**src/rtl/kbd_pkg.sv**
```systemverilog
// Shared types and constants for the keyboard event controller: decoder
// states, PS/2 set-2 prefix and modifier codes, and editor codes for the
// extended cursor/delete keys.
package kbd_pkg;

   typedef enum logic [1:0] {
      ST_IDLE    = 2'd0,
      ST_EXT     = 2'd1,
      ST_BRK     = 2'd2,
      ST_EXT_BRK = 2'd3
   } kbd_state_e;

   // Prefix bytes
   localparam logic [7:0] PFX_EXT = 8'hE0;
   localparam logic [7:0] PFX_BRK = 8'hF0;

   // Modifier make/break codes
   localparam logic [7:0] SC_LSHIFT = 8'h12;
   localparam logic [7:0] SC_RSHIFT = 8'h59;
   localparam logic [7:0] SC_CAPS   = 8'h58;
   localparam logic [7:0] SC_CTRL   = 8'h14;
   localparam logic [7:0] SC_ALT    = 8'h11;

   // Extended (0xE0-prefixed) keys that reach the editor
   localparam logic [7:0] SC_EXT_LEFT  = 8'h6B;
   localparam logic [7:0] SC_EXT_RIGHT = 8'h74;
   localparam logic [7:0] SC_EXT_UP    = 8'h75;
   localparam logic [7:0] SC_EXT_DOWN  = 8'h72;
   localparam logic [7:0] SC_EXT_DEL   = 8'h71;

   // Editor codes produced for those keys
   localparam logic [7:0] ASC_DEL   = 8'h7F;
   localparam logic [7:0] ASC_LEFT  = 8'h80;
   localparam logic [7:0] ASC_RIGHT = 8'h81;
   localparam logic [7:0] ASC_UP    = 8'h82;
   localparam logic [7:0] ASC_DOWN  = 8'h83;

   // Keyboard status/ack bytes that carry no key information in IDLE.
   function automatic logic is_status_byte(input logic [7:0] b);
      return (b == 8'hAA) || (b == 8'hEE) || (b == 8'hFA) ||
             (b == 8'hFE) || (b == 8'hE1);
   endfunction

   function automatic logic is_letter(input logic [7:0] c);
      return ((c >= 8'h41) && (c <= 8'h5A)) || ((c >= 8'h61) && (c <= 8'h7A));
   endfunction

   // Extended make code to editor code; 0x00 means the key is dropped.
   function automatic logic [7:0] ext_to_ascii(input logic [7:0] code);
      logic [7:0] r;
      case (code)
         SC_EXT_LEFT:  r = ASC_LEFT;
         SC_EXT_RIGHT: r = ASC_RIGHT;
         SC_EXT_UP:    r = ASC_UP;
         SC_EXT_DOWN:  r = ASC_DOWN;
         SC_EXT_DEL:   r = ASC_DEL;
         default:      r = 8'h00;
      endcase
      return r;
   endfunction

endpackage

```
**src/rtl/scan_ascii_lut.sv**
```systemverilog
// Combinational PS/2 set-2 make code to ASCII translation (US layout).
// Unmapped codes, including the numeric keypad and function keys, give 0x00.
module scan_ascii_lut (
   input  logic [7:0] code_i,
   input  logic       shift_i,
   output logic [7:0] ascii_o
);

   logic [7:0] lo;
   logic [7:0] hi;

   // Look up the unshifted/shifted character pair for the code.
   always_comb begin
      // NOTE: every always_comb output gets a default first so no path leaves it unassigned (no latch).
      lo = 8'h00;
      hi = 8'h00;
      case (code_i)
         8'h1C: {lo, hi} = "aA";   8'h32: {lo, hi} = "bB";
         8'h21: {lo, hi} = "cC";   8'h23: {lo, hi} = "dD";
         8'h24: {lo, hi} = "eE";   8'h2B: {lo, hi} = "fF";
         8'h34: {lo, hi} = "gG";   8'h33: {lo, hi} = "hH";
         8'h43: {lo, hi} = "iI";   8'h3B: {lo, hi} = "jJ";
         8'h42: {lo, hi} = "kK";   8'h4B: {lo, hi} = "lL";
         8'h3A: {lo, hi} = "mM";   8'h31: {lo, hi} = "nN";
         8'h44: {lo, hi} = "oO";   8'h4D: {lo, hi} = "pP";
         8'h15: {lo, hi} = "qQ";   8'h2D: {lo, hi} = "rR";
         8'h1B: {lo, hi} = "sS";   8'h2C: {lo, hi} = "tT";
         8'h3C: {lo, hi} = "uU";   8'h2A: {lo, hi} = "vV";
         8'h1D: {lo, hi} = "wW";   8'h22: {lo, hi} = "xX";
         8'h35: {lo, hi} = "yY";   8'h1A: {lo, hi} = "zZ";
         8'h16: {lo, hi} = "1!";   8'h1E: {lo, hi} = "2@";
         8'h26: {lo, hi} = "3#";   8'h25: {lo, hi} = "4$";
         8'h2E: {lo, hi} = "5%";   8'h36: {lo, hi} = "6^";
         8'h3D: {lo, hi} = "7&";   8'h3E: {lo, hi} = "8*";
         8'h46: {lo, hi} = "9(";   8'h45: {lo, hi} = "0)";
         8'h0E: {lo, hi} = "`~";   8'h4E: {lo, hi} = "-_";
         8'h55: {lo, hi} = "=+";   8'h54: {lo, hi} = "[{";
         8'h5B: {lo, hi} = "]}";   8'h5D: {lo, hi} = "\\|";
         8'h4C: {lo, hi} = ";:";   8'h52: {lo, hi} = "'\"";
         8'h41: {lo, hi} = ",<";   8'h49: {lo, hi} = ".>";
         8'h4A: {lo, hi} = "/?";   8'h29: {lo, hi} = "  ";
         8'h5A: {lo, hi} = 16'h0D0D;  // Enter
         8'h66: {lo, hi} = 16'h0808;  // Backspace
         8'h0D: {lo, hi} = 16'h0909;  // Tab
         8'h76: {lo, hi} = 16'h1B1B;  // Escape
         default: {lo, hi} = 16'h0000;
      endcase
   end

   assign ascii_o = shift_i ? hi : lo;

endmodule

```
**src/rtl/kbd_event_ctrl.sv**
```systemverilog
// Keyboard event controller: decodes PS/2 set-2 byte streams into make/break
// events, tracks Shift/Caps Lock, translates make codes to ASCII and queues
// the characters in a FIFO drained over a valid/ready handshake.
module kbd_event_ctrl
   import kbd_pkg::*;
#(
   parameter int FIFO_DEPTH = 8
) (
   input  logic       clk,
   input  logic       clrn,
   input  logic [7:0] ps2_data,
   input  logic       ps2_ready,
   output logic [7:0] ascii_data,
   output logic       ascii_valid,
   input  logic       ascii_ready,
   output logic       shift_o,
   output logic       caps_o,
   output logic       key_down,
   output logic [7:0] cur_code,
   output logic       overflow
);

   localparam int AW = $clog2(FIFO_DEPTH);
   localparam logic [AW:0] PTR_ONE = (AW+1)'(1);

   kbd_state_e state_q, state_d;

   logic ev_make, ev_ext_make, ev_brk;

   logic       lshift_q, lshift_d;
   logic       rshift_q, rshift_d;
   logic       caps_q, caps_d;
   logic       caps_held_q, caps_held_d;
   logic       key_down_q, key_down_d;
   logic [7:0] cur_code_q, cur_code_d;
   logic       overflow_q;

   logic [7:0] lut_ascii;
   logic [7:0] push_char;
   logic       push_req;

   logic [7:0]  fifo_mem_q [FIFO_DEPTH];
   logic [AW:0] wr_ptr_q, rd_ptr_q;
   logic        fifo_empty, fifo_full, do_push, do_pop;

   // ------------------------------------------------------------------
   // Prefix decoder FSM
   // ------------------------------------------------------------------

   // State register.
   always_ff @(posedge clk or negedge clrn) begin
      // NOTE: sequential state uses non-blocking assignments so every register samples pre-edge values.
      if (!clrn) state_q <= ST_IDLE;
      else       state_q <= state_d;
   end

   // Next state: prefixes steer, any other byte ends the sequence.
   always_comb begin
      state_d = state_q;
      if (ps2_ready) begin
         unique case (state_q)
            ST_IDLE: begin
               if (ps2_data == PFX_EXT)      state_d = ST_EXT;
               else if (ps2_data == PFX_BRK) state_d = ST_BRK;
            end
            ST_EXT:     state_d = (ps2_data == PFX_BRK) ? ST_EXT_BRK : ST_IDLE;
            ST_BRK:     state_d = ST_IDLE;
            ST_EXT_BRK: state_d = ST_IDLE;
            default:    state_d = ST_IDLE;
         endcase
      end
   end

   // Event strobes: which kind of key code the current byte completes.
   always_comb begin
      ev_make     = 1'b0;
      ev_ext_make = 1'b0;
      ev_brk      = 1'b0;
      if (ps2_ready) begin
         unique case (state_q)
            ST_IDLE:    ev_make = (ps2_data != PFX_EXT) && (ps2_data != PFX_BRK) &&
                                  !is_status_byte(ps2_data);
            ST_EXT:     ev_ext_make = (ps2_data != PFX_BRK);
            ST_BRK:     ev_brk = 1'b1;
            ST_EXT_BRK: ev_brk = 1'b1;
            default:    ev_brk = 1'b0;
         endcase
      end
   end

   // ------------------------------------------------------------------
   // Translation and modifier tracking
   // ------------------------------------------------------------------

   // Shift seen by the LUT is the registered state, so a modifier byte only
   // affects bytes that follow it.
   scan_ascii_lut u_lut (
      .code_i  (ps2_data),
      .shift_i (shift_o),
      .ascii_o (lut_ascii)
   );

   // Apply make/break events to modifier and key state; form the push request.
   always_comb begin
      lshift_d    = lshift_q;
      rshift_d    = rshift_q;
      caps_d      = caps_q;
      caps_held_d = caps_held_q;
      key_down_d  = key_down_q;
      cur_code_d  = cur_code_q;
      push_char   = 8'h00;
      push_req    = 1'b0;

      if (ev_make) begin
         case (ps2_data)
            SC_LSHIFT: lshift_d = 1'b1;
            SC_RSHIFT: rshift_d = 1'b1;
            SC_CAPS: begin
               // Typematic repeats of Caps Lock arrive while held; toggle once.
               if (!caps_held_q) caps_d = ~caps_q;
               caps_held_d = 1'b1;
            end
            SC_CTRL, SC_ALT: ;
            default: begin
               cur_code_d = ps2_data;
               key_down_d = 1'b1;
               push_char  = (caps_q && is_letter(lut_ascii)) ? (lut_ascii ^ 8'h20) : lut_ascii;
               push_req   = (push_char != 8'h00);
            end
         endcase
      end

      if (ev_ext_make && (ext_to_ascii(ps2_data) != 8'h00)) begin
         cur_code_d = ps2_data;
         key_down_d = 1'b1;
         push_char  = ext_to_ascii(ps2_data);
         push_req   = 1'b1;
      end

      if (ev_brk) begin
         if (ps2_data == SC_LSHIFT) lshift_d = 1'b0;
         if (ps2_data == SC_RSHIFT) rshift_d = 1'b0;
         if (ps2_data == SC_CAPS)   caps_held_d = 1'b0;
         if (ps2_data == cur_code_q) key_down_d = 1'b0;
      end
   end

   // Modifier and key-status registers.
   always_ff @(posedge clk or negedge clrn) begin
      if (!clrn) begin
         lshift_q    <= 1'b0;
         rshift_q    <= 1'b0;
         caps_q      <= 1'b0;
         caps_held_q <= 1'b0;
         key_down_q  <= 1'b0;
         cur_code_q  <= 8'h00;
      end else begin
         lshift_q    <= lshift_d;
         rshift_q    <= rshift_d;
         caps_q      <= caps_d;
         caps_held_q <= caps_held_d;
         key_down_q  <= key_down_d;
         cur_code_q  <= cur_code_d;
      end
   end

   // ------------------------------------------------------------------
   // Character FIFO
   // ------------------------------------------------------------------

   assign fifo_empty = (wr_ptr_q == rd_ptr_q);
   assign fifo_full  = (wr_ptr_q[AW] != rd_ptr_q[AW]) &&
                       (wr_ptr_q[AW-1:0] == rd_ptr_q[AW-1:0]);
   assign do_pop     = !fifo_empty && ascii_ready;
   // A pop in the same cycle frees the slot, so a full FIFO still accepts.
   assign do_push    = push_req && (!fifo_full || do_pop);

   // Pointers and the sticky drop flag.
   always_ff @(posedge clk or negedge clrn) begin
      if (!clrn) begin
         wr_ptr_q   <= '0;
         rd_ptr_q   <= '0;
         overflow_q <= 1'b0;
      end else begin
         if (do_push) wr_ptr_q <= wr_ptr_q + PTR_ONE;
         if (do_pop)  rd_ptr_q <= rd_ptr_q + PTR_ONE;
         if (push_req && !do_push) overflow_q <= 1'b1;
      end
   end

   // Storage array.
   always_ff @(posedge clk) begin
      // NOTE: storage is not reset; empty pointers make stale entries unreachable and the head is masked below.
      if (do_push) fifo_mem_q[wr_ptr_q[AW-1:0]] <= push_char;
   end

   assign ascii_valid = !fifo_empty;
   assign ascii_data  = fifo_empty ? 8'h00 : fifo_mem_q[rd_ptr_q[AW-1:0]];
   assign shift_o     = lshift_q | rshift_q;
   assign caps_o      = caps_q;
   assign key_down    = key_down_q;
   assign cur_code    = cur_code_q;
   assign overflow    = overflow_q;

endmodule

```
**config.mk**
```make
export PLATFORM = asap7
export DESIGN_NAME = kbd_event_ctrl
export DESIGN_NICKNAME = d
export VERILOG_FILES = /design/src/rtl/kbd_pkg.sv /design/src/rtl/scan_ascii_lut.sv /design/src/rtl/kbd_event_ctrl.sv
export SDC_FILE = /design/constraint.sdc
export NUM_CORES = 1
export LEC_CHECK = 0
export BUFFER_PORTS_ARGS = -buffer_cell BUFx2_ASAP7_75t_R
export CAP_MARGIN = 20
export CORE_MARGIN = 1
export CORE_UTILIZATION = 45
export CORNER = BC
export DETAILED_ROUTE_END_ITERATION = 8
export PLACE_DENSITY = 0.66
export SYNTH_ARGS = -nofsm -noshare
export SYNTH_HDL_FRONTEND = slang
export SYNTH_SLANG_ARGS = --single-unit
```
**constraint.sdc**
```tcl
# times in ps, capacitances in fF
create_clock -name clk -period 390 [get_ports clk]
set_clock_uncertainty 15 [all_clocks]
set_input_delay 117 -clock clk [delete_from_list [all_inputs] [get_ports clk]]
set_output_delay 117 -clock clk [all_outputs]
set_load 2 [all_outputs]
```
==> results of run 1 <==
cell type report:
cell class / instances / area, um2
clock inverters: 6 / 1.06
well taps: 108 / 3.15
fillers: 1160 / 97.9
clock buffers: 10 / 1.36
repair buffers: 183 / 17.6
tie cells: 24 / 1.05
inverters: 70 / 3.19
multi-input cells: 578 / 60.3
flip-flops and latches: 88 / 27.8
metal layers:
metal  global-route usage  wire (um)
M7                      0          0
M6                      0          0
M5                 0.0136         21
M4                 0.0193        179
M3                  0.211       1170
M2                  0.233        882
flip-flops by register name, summed over array words and instances (netlist names):
name	count
caps_held_q	1
fifo_mem_q	64
key_down	1
caps_o	1
cur_code	8
overflow	1
state_q	2
rd_ptr_q	4
wr_ptr_q	4
lshift_q	1
rshift_q	1
power groups by stage:
stage	registers, mW	clock network [mW]	logic [mW]
after floorplan	0.684	0	0.912
final	0.693	0.245	1.08
after CTS	0.693	0.247	1.08
after detailed placement	0.714	0	1.06
after global routing	0.702	0.256	1.13
after global placement	0.713	0	1.05
worst paths after layout:
| path | from | endpoint | slack (ps) | cells after the start |
|---|---|---|---|---|
| max | rd_ptr_q[1] | ascii_data[6] | 10 | 7 |
| min | overflow | overflow | 22 | 1 |
| max reg2reg | lshift_q | fifo_mem_q[7][5] | 39 | 13 |
| min reg2reg | overflow | overflow | 22 | 1 |
| max in group asynchronous | clrn | state_q[1] | 279 | 1 |
| min in group asynchronous | clrn | cur_code[6] | 57 | 1 |
cell usage after synthesis (all sizes together), types with 2 or more instances:
cell / count / area, um2
AO221: 6 / 0.875
NAND2: 94 / 8.51
AO32: 11 / 1.28
DFFASRHQN: 24 / 9.10
OR2: 14 / 1.22
AO31: 2 / 0.467
INV: 70 / 3.15
OR5: 5 / 0.583
AND4: 13 / 1.33
NOR2: 35 / 3.12
AND3: 26 / 2.27
OAI21: 14 / 1.63
OA21: 78 / 7.96
OAI22: 3 / 0.437
OR4: 17 / 1.74
OR3: 30 / 2.64
AO21: 82 / 7.17
AOI21: 8 / 0.933
BUF: 71 / 6.39
AND2: 40 / 3.62
AOI22: 2 / 0.292
DFFHQN: 64 / 18.7
XOR2: 5 / 0.816
OA211: 46 / 5.37
AOI221: 2 / 0.408
AND5: 12 / 1.57
OA31: 5 / 1.09
XNOR2: 18 / 2.89
AOI211: 2 / 0.350
critical path: stages, from the launching register on:
cell and delay [ps]:
DFFASRHQNx1 55, BUFx6f 22, BUFx6f 22, NAND2x1 8, OA211x2 26, AO21x1 17
OA211x2 22, BUFx2 16
kinds of logic (layout without fill, tap and decap cells):
family	after synthesis	in the layout	share of synthesized area
xor gates and xnor gates	23	23	0.0381
DFF	88	88	0.285
and+or+nand+nor	288	288	0.277
buffers and inverters	141	269	0.0980
other	1	24	0.000450
AOI/OAI and AO/OA	267	267	0.301
repair_timing:
item / 4_1_cts / 5_1_grt
endpoints found under the setup margin: 8 / 8
gates cloned: 0 / 0
resized for setup: 0 / 1
pin swaps: 0 / 0
setup buffers: 3 / 0
per-stage QoR:
step           cell area [um2]  std cells  hold slack (ps)   util
2_1_floorplan              100        831             20.9      -
3_3_place_gp               113       1048             21.9  0.528
3_5_place_dp               113       1048             22.6  0.528
4_1_cts                    115       1067             22.7  0.541
5_1_grt                    115       1067             23.7  0.541
6_report                   115       1067             22.4  0.541
==> summary.txt, run 1 <==
Run status: complete, no violations
CP required: 258 ps
Fmax: 2630 MHz
First-pass iteration count of the detailed router: 5
Ant diodes: 0
Core Box Area: 213 um2
Ys Warns: 1
Post-place setup slack: -25.2 ps
Area Growth Syn to Fin: 18.7%
Maxcap violations: 0
Die Span Y: 16.7 um
# setup viols final: 0
Crit path max fanout: 22
Top Ports: 33
Max-slew violations: 0
Int Pwr: 1.31 mW
Clock Tree Buf Depth: 2
Post-Syn Instances: 808
RSZ-0062 raised after global routing: no
Seq/Total Area, Yosys: 0.285
Synth Flop Type: DFFHQNx1
Mapped Area: 97.3 um2
Rel. slew slack: 0.732
Clock Tree Root: BUFx4
Final worst setup slack: 10.5 ps
IO buf count: 32
CTS buffer count: 9
Endpoints failing hold: 0
Comb pwr share: 0.535
Starting Density: 0.456
WL per Instance: 2.11 um
Total number of vias: 7852
Slew of the pin with the lowest slew margin: 85.8 ps
Sink Count: 88
Global-route wire length before repair: 3.61 mm
PnR Total Power: 2.02 mW
DR DRC count: 0
Final TNS setup: 0 ps
CTS hold repair buffers: 0
Period utilization: 0.973
WP data arrival: 248 ps
WL final: 2.26 mm
Die area: 279 um2
Remaining antenna violation count: 0
Dpl hpwl: 1.74 mm
Pwr Density: 17500 mW/mm2
Sw Share: 0.351
Grt total ovfl: 0
Routability cong.: 0.576
Htree depth: 3
Final Critical Period: 380 ps
Reg power frac: 0.343
P_sw: 709 uW
Vias in the first global route: 7056
CP Class: flop to primary output
Most common cell after layout, fill and taps aside: BUFx3
Distinct cells, synth: 50
Largest net degree at the start of global routing: 25
Nets: 966
Synthesized area per cell: 0.120 um2
Reg clk slew, reported paths: 23 ps
DIE WIDTH: 16.7 um
CP endpoint kind: primary output
CTS tree: built
Core Rows: 54
Routed vias/inst: 7.36
Share of layout cells above drive strength 1: 0.446
Commonest non-fill, non-tap cells in the layout: BUFx3 (115), NAND2x1 (87), AO21x1 (82), OA21x2 (78), INVx1 (65)
Asr flop ratio synth: 0.273
Post-synthesis sequential element count: 88
Worst VDD drop: 0.00825 V
Iter 0 DRT Violations: 190
Leakage: 77.0 nW
Clock latency on the worst-skew pair: 51 ps
Clock power share: 0.122
Critical Path Source Type: flop
GRT Util Overall: 0.0990
Worst hold path class: flop to flop
Power figures use the tool's default switching activity.
==> run 2: changes to the inputs <==
--- a/config.mk
+++ b/config.mk
@@ -11,7 +11,9 @@
 export CORE_UTILIZATION = 45
 export CORNER = BC
 export DETAILED_ROUTE_END_ITERATION = 8
-export PLACE_DENSITY = 0.66
+export PLACE_DENSITY = 0.64
 export SYNTH_ARGS = -nofsm -noshare
 export SYNTH_HDL_FRONTEND = slang
+export SYNTH_HIERARCHICAL = 1
+export SYNTH_MINIMUM_KEEP_SIZE = 0
 export SYNTH_SLANG_ARGS = --single-unit
==> constraint.sdc (replaced) <==
# times in ps, capacitances in fF
create_clock -name clk -period 426 [get_ports clk]
set_clock_uncertainty 15 [all_clocks]
set_input_delay 127.8 -clock clk [delete_from_list [all_inputs] [get_ports clk]]
set_output_delay 127.8 -clock clk [all_outputs]
set_load 2 [all_outputs]
==> summary.txt, run 2 <==
Run status: complete, no violations
Reg2reg start: lshift_q
Fill cells: 1076
Synth top cells by count: AND3x1 (80), INVx1 (78), DFFHQNx1 (64), AOI21x1 (59), NAND2x1 (56)
Adder-cell share of the synthesized area: 0
Critical path cell sequence: BUFx2, BUFx3, AND2x2, AND3x1, OR3x1, AO221x1, AO32x1, OR4x1, OR5x1, AO21x2, BUFx6f, BUFx6f, AND3x1, AOI21x1
Slew of the pin with the lowest slew margin: 99.3 ps
WL per Instance: 2.18 um
CP Capture Point: fifo_mem_q[0][2]
Sw Share: 0.361
Worst VDD drop: 0.00851 V
Post-synthesis sequential element count: 88
Share of layout cells above drive strength 1: 0.333
Register area: 27.8 um2
P_sw: 680 uW
Largest net degree at the start of global routing: 66
Rel. slew slack: 0.690
Max stage delay on crit path: 36 ps
CTS tree: built
Endpoints failing hold: 0
Worst hold path class: flop to flop
Maxcap violations: 0
Starting Density: 0.461
Worst hold path stage count: 1
Largest register FFs: 64
Leakage: 68.6 nW
Clock Tree Buf Depth: 2
Post-Syn Instances: 796
Synth top area cells: DFFHQNx1 (19%), DFFASRHQNx1 (9.5%), AND3x1 (7.3%)
CP Buf/Inv Count: 4
M2 wire length: 799 um
Iter 0 DRT Violations: 211
Asr flop ratio synth: 0.273
DR DRC count: 0
CTS buffer count: 9
RSZ-0062 raised after global routing: no
Core Box Area: 208 um2
IO buf count: 32
Crit path max fanout: 18
Distinct cells, synth: 45
Critical Path Source Type: primary input
Reg power frac: 0.359
Most common cell after layout, fill and taps aside: BUFx3
Grt total ovfl: 0
CP required: 451 ps
Synth top area share: 0.195
Reg clk slew, reported paths: 20 ps
M3 wire length: 1.18 mm
Simple-gate area share of the yosys netlist: 0.272
CP Depth: 14
R2R cell count: 14
WL final: 2.21 mm
CP max stage cell: OR5x1
Core Rows: 53
Die area: 275 um2
Placed cell count: 995
CP Class: primary input to flop
Vias in the first global route: 6941
Combinational family with the most area after synthesis: compound AO/OA/AOI/OAI gates
Commonest non-fill, non-tap cells in the layout: BUFx3 (90), AND3x1 (79), INVx1 (78), DFFHQNx1 (64), AOI21x1 (59)
Top Ports: 33
Post-place setup slack: -35.9 ps
GRT Util Overall: 0.0971
Total number of vias: 7701
Area leader, netlist: DFFHQNx1
Setup slack, reg-to-reg: 32 ps
Die Span Y: 16.6 um
CTS hold repair buffers: 0
# Post-CTS Setup Buffers: 0
CP endpoint kind: flop
Ant diodes: 0
Fmax: 2420 MHz
Sink Count: 88
Area Growth Syn to Fin: 13.9%
DIE WIDTH: 16.6 um
Mapped Area: 95.9 um2
Synthesized area per cell: 0.120 um2
M4 wire length: 195 um
Htree depth: 3
Comb pwr share: 0.490
Post-synthesis xor/xnor area fraction: 0.0423
Cts repair resizes: 0
WP data arrival: 438 ps
Pwr Density: 17200 mW/mm2
Ys Warns: 33
Synth Flop Type: DFFHQNx1
Final worst setup slack: 12.9 ps
Multi-input logic area: 57.5 um2
Count leader, synth: AND3x1
FF-to-FF End: fifo_mem_q[0][2]
First-pass iteration count of the detailed router: 4
CP delay by family, top: simple AND/OR/NAND/NOR gates
Routability cong.: 0.601
Clock latency on the worst-skew pair: 51 ps
Period utilization: 0.970
Int Pwr: 1.20 mW
Dpl hpwl: 1.69 mm
# setup viols final: 0
Nets: 912
Global-route wire length before repair: 3.51 mm
Clock power share: 0.151
Post-synthesis compound-gate area fraction: 0.284
Max-slew violations: 0
Final cell count without fillers: 1011
Critical path origin: ps2_data[2]
Seq/Total Area, Yosys: 0.289
Clock Tree Root: BUFx4
Final Critical Period: 413 ps
Routed vias/inst: 7.62
Remaining antenna violation count: 0
run 2: changes by cell type after synthesis, moves of 5 or more:
cell,change
AND3x1,+54
AO21x1,-29
AND5x1,-10
AND2x2,-20
OA31x2,-5
AOI21x1,+51
OR2x2,-7
INVx1,+12
NAND2x1,-33
AO32x1,+10
OA21x2,-44
OA211x2,-5
OR3x1,+7
run 2: per-layer routing:
metal / GRT usage / vias up / part of all wire
M5: 0.0154 / 0 / 0.015
M3: 0.214 / 485 / 0.53
M4: 0.0210 / 32 / 0.088
M6: 0 / 0 / 0
M2: 0.216 / 4204 / 0.36
M1: - / 2980 / -
M7: 0 / - / 0
run 2: power groups by stage:
stage               registers (mW)  clock network [mW]  logic (mW)
CTS                          0.677               0.287       0.922
detailed placement           0.691                   0       0.919
finish                       0.676               0.285       0.922
global placement             0.688                   0       0.908
global route                 0.686               0.296       0.963
floorplan                    0.663                   0       0.799
run 2: cell type report:
| cell class | count | area share |
|---|---|---|
| inverter | 82 | 0.0335 |
| tap | 106 | 0.0283 |
| multi-input combinational | 550 | 0.526 |
| sequential | 88 | 0.254 |
| tie | 25 | 0.0100 |
| clock buffer | 14 | 0.0232 |
| timing repair buffer | 144 | 0.123 |
| clock inverter | 2 | 0.00214 |
run 2: worst min path at each step:
| stage | from | to | slack (ps) |
|---|---|---|---|
| after floorplan | fifo_mem_q[7][2] | fifo_mem_q[7][2] | 20 |
| after global routing | fifo_mem_q[5][7] | fifo_mem_q[5][7] | 22 |
| after global placement | fifo_mem_q[1][7] | fifo_mem_q[1][7] | 21 |
| after CTS | fifo_mem_q[3][5] | fifo_mem_q[3][5] | 21 |
| final | fifo_mem_q[3][5] | fifo_mem_q[3][5] | 21 |
| after detailed placement | fifo_mem_q[3][5] | fifo_mem_q[3][5] | 21 |
run 2: cells by family (layout without fill, tap and decap cells):
group | Yosys count | in the layout
other cells | 2 | 25
simple gates | 281 | 281
flops | 88 | 88
xor+xnor | 25 | 25
compound gates | 244 | 244
buf+inv | 156 | 242
run 2: metrics by stage:
stage	util	instance area (um2)	setup TNS [ps]	total power [mW]	hold slack, ps
floorplan	-	97.0	-512	1.46	20.2
global placement	0.512	106	-1891	1.60	20.9
detailed placement	0.512	106	-2047	1.61	21.3
CTS	0.526	109	0	1.89	21.3
global route	0.526	109	0	1.95	22.4
finish	0.526	109	0	1.88	21.0
==> run 3: changes to the inputs <==
--- a/config.mk
+++ b/config.mk
@@ -7,6 +7,7 @@
 export LEC_CHECK = 0
 export BUFFER_PORTS_ARGS = -buffer_cell BUFx2_ASAP7_75t_R
 export CAP_MARGIN = 20
+export CORE_ASPECT_RATIO = 2
 export CORE_MARGIN = 1
 export CORE_UTILIZATION = 45
 export CORNER = BC
==> summary.txt, run 3 (synthesis results as in run 2) <==
Run status: complete, no violations
Rel. slew slack: 0.533
CP Class: flop to primary output
Period utilization: 0.985
Most common cell after layout, fill and taps aside: BUFx3
Final Critical Period: 420 ps
Fmax: 2380 MHz
CTS tree: built
Final cell count without fillers: 1067
Commonest non-fill, non-tap cells in the layout: BUFx3 (103), AND3x1 (79), INVx1 (78), DFFHQNx1 (64), AOI21x1 (59)
Reg2reg start: lshift_q
Placed cell count: 1051
Slew of the pin with the lowest slew margin: 150 ps
Area Growth Syn to Fin: 16.0%
Cts repair resizes: 0
Die Span Y: 22.6 um
FF-to-FF End: wr_ptr_q[1]
Leakage: 68.8 nW
Sink Count: 88
Routability cong.: 0.624
Sw Share: 0.378
PnR Total Power: 1.83 mW
CTS buffer count: 9
WP data arrival: 277 ps
Core Box Area: 211 um2
Vias in the first global route: 7011
Clock power share: 0.126
Dpl cell area: 109 um2
Endpoints failing hold: 0
Grt total ovfl: 0
Core Rows: 76
Routed vias/inst: 7.17
GRT Util Overall: 0.0938
Remaining antenna violation count: 0
# setup viols final: 0
First-pass iteration count of the detailed router: 4
Starting Density: 0.456
IO buf count: 32
CTS hold repair buffers: 0
Clock Tree Root: BUFx4
Crit path max fanout: 64
Hold wc startpoint: fifo_mem_q[7][3]
Die area: 279 um2
P_sw: 692 uW
Share of layout cells above drive strength 1: 0.340
Comb pwr share: 0.504
Top Ports: 33
Setup slack, reg-to-reg: 37 ps
Worst hold path class: flop to flop
Maxcap violations: 0
Clock Tree Buf Depth: 2
Largest register FFs: 64
Clock latency on the worst-skew pair: 50 ps
Largest net degree at the start of global routing: 65
Max-slew violations: 0
R2R cell count: 13
Iter 0 DRT Violations: 231
Critical Path Source Type: flop
Ant diodes: 0
Reg power frac: 0.370
Int Pwr: 1.14 mW
Design area: 111 um2
CP required: 283 ps
DIE WIDTH: 12.3 um
Nets: 922
DR DRC count: 0
CP endpoint kind: primary output
Reg clk slew, reported paths: 25 ps
Htree depth: 3
RSZ-0062 raised after global routing: no
Worst VDD drop: 0.0108 V
Total number of vias: 7649
Dpl hpwl: 1.67 mm
Global-route wire length before repair: 3.44 mm
WL final: 2.15 mm
Worst hold path stage count: 1
Pwr Density: 16500 mW/mm2
# Post-CTS Setup Buffers: 0
Hold Path End: fifo_mem_q[7][3]
WL per Instance: 2.02 um
-- run 3: stage by stage --
step                setup TNS [ps]  worst slack (ps)  hold WS [ps]  utilization
floorplan                     -512             -15.8          20.2            -
global placement             -1873             -32.8          20.9        0.516
CTS                              0              17.2          21.9        0.528
global route                     0              6.44          23.3        0.528
finish                           0              6.36          21.4        0.528
detailed placement           -1932             -33.6          21.2        0.516
-- run 3: cell type report --
type / instances / area [um2]
clock buffer: 10 / 1.36
clock inverter: 6 / 1.36
fill: 1164 / 99.3
inverter: 82 / 3.66
multi-input combinational: 550 / 57.5
sequential: 88 / 27.8
tap: 152 / 4.43
tie: 25 / 1.09
timing repair buffer: 154 / 14.1
-- run 3: worst max path at each step --
stage | start | end | cells after the start
global route | ps2_data[3] | wr_ptr_q[1] | 13
CTS | ps2_data[2] | wr_ptr_q[1] | 13
global placement | ps2_data[1] | fifo_mem_q[1][5] | 16
finish | rd_ptr_q[0] | ascii_data[7] | 5
detailed placement | ps2_data[1] | fifo_mem_q[1][5] | 16
floorplan | ps2_data[0] | fifo_mem_q[5][0] | 14
-- run 3: power groups by stage --
stage	Combinational, mW	Sequential, mW	Clock, mW
after floorplan	0.799	0.663	0
after global placement	0.913	0.690	0
final	0.924	0.678	0.231
after detailed placement	0.922	0.692	0
after global routing	0.965	0.688	0.242
after CTS	0.924	0.679	0.234
-- run 3: metal layers --
metal	routed length, um	global-route usage
M7	0	0
M4	185	0.0172
M6	0	0
M2	821	0.224
M5	31	0.0150
M3	1110	0.198
-- run 3: critical path: stages (launching register included) --
cell and delay, ps:
DFFASRHQNx1 54, BUFx6f 26, OA211x2 49, OR3x1 23, AND3x1 15, BUFx2 16
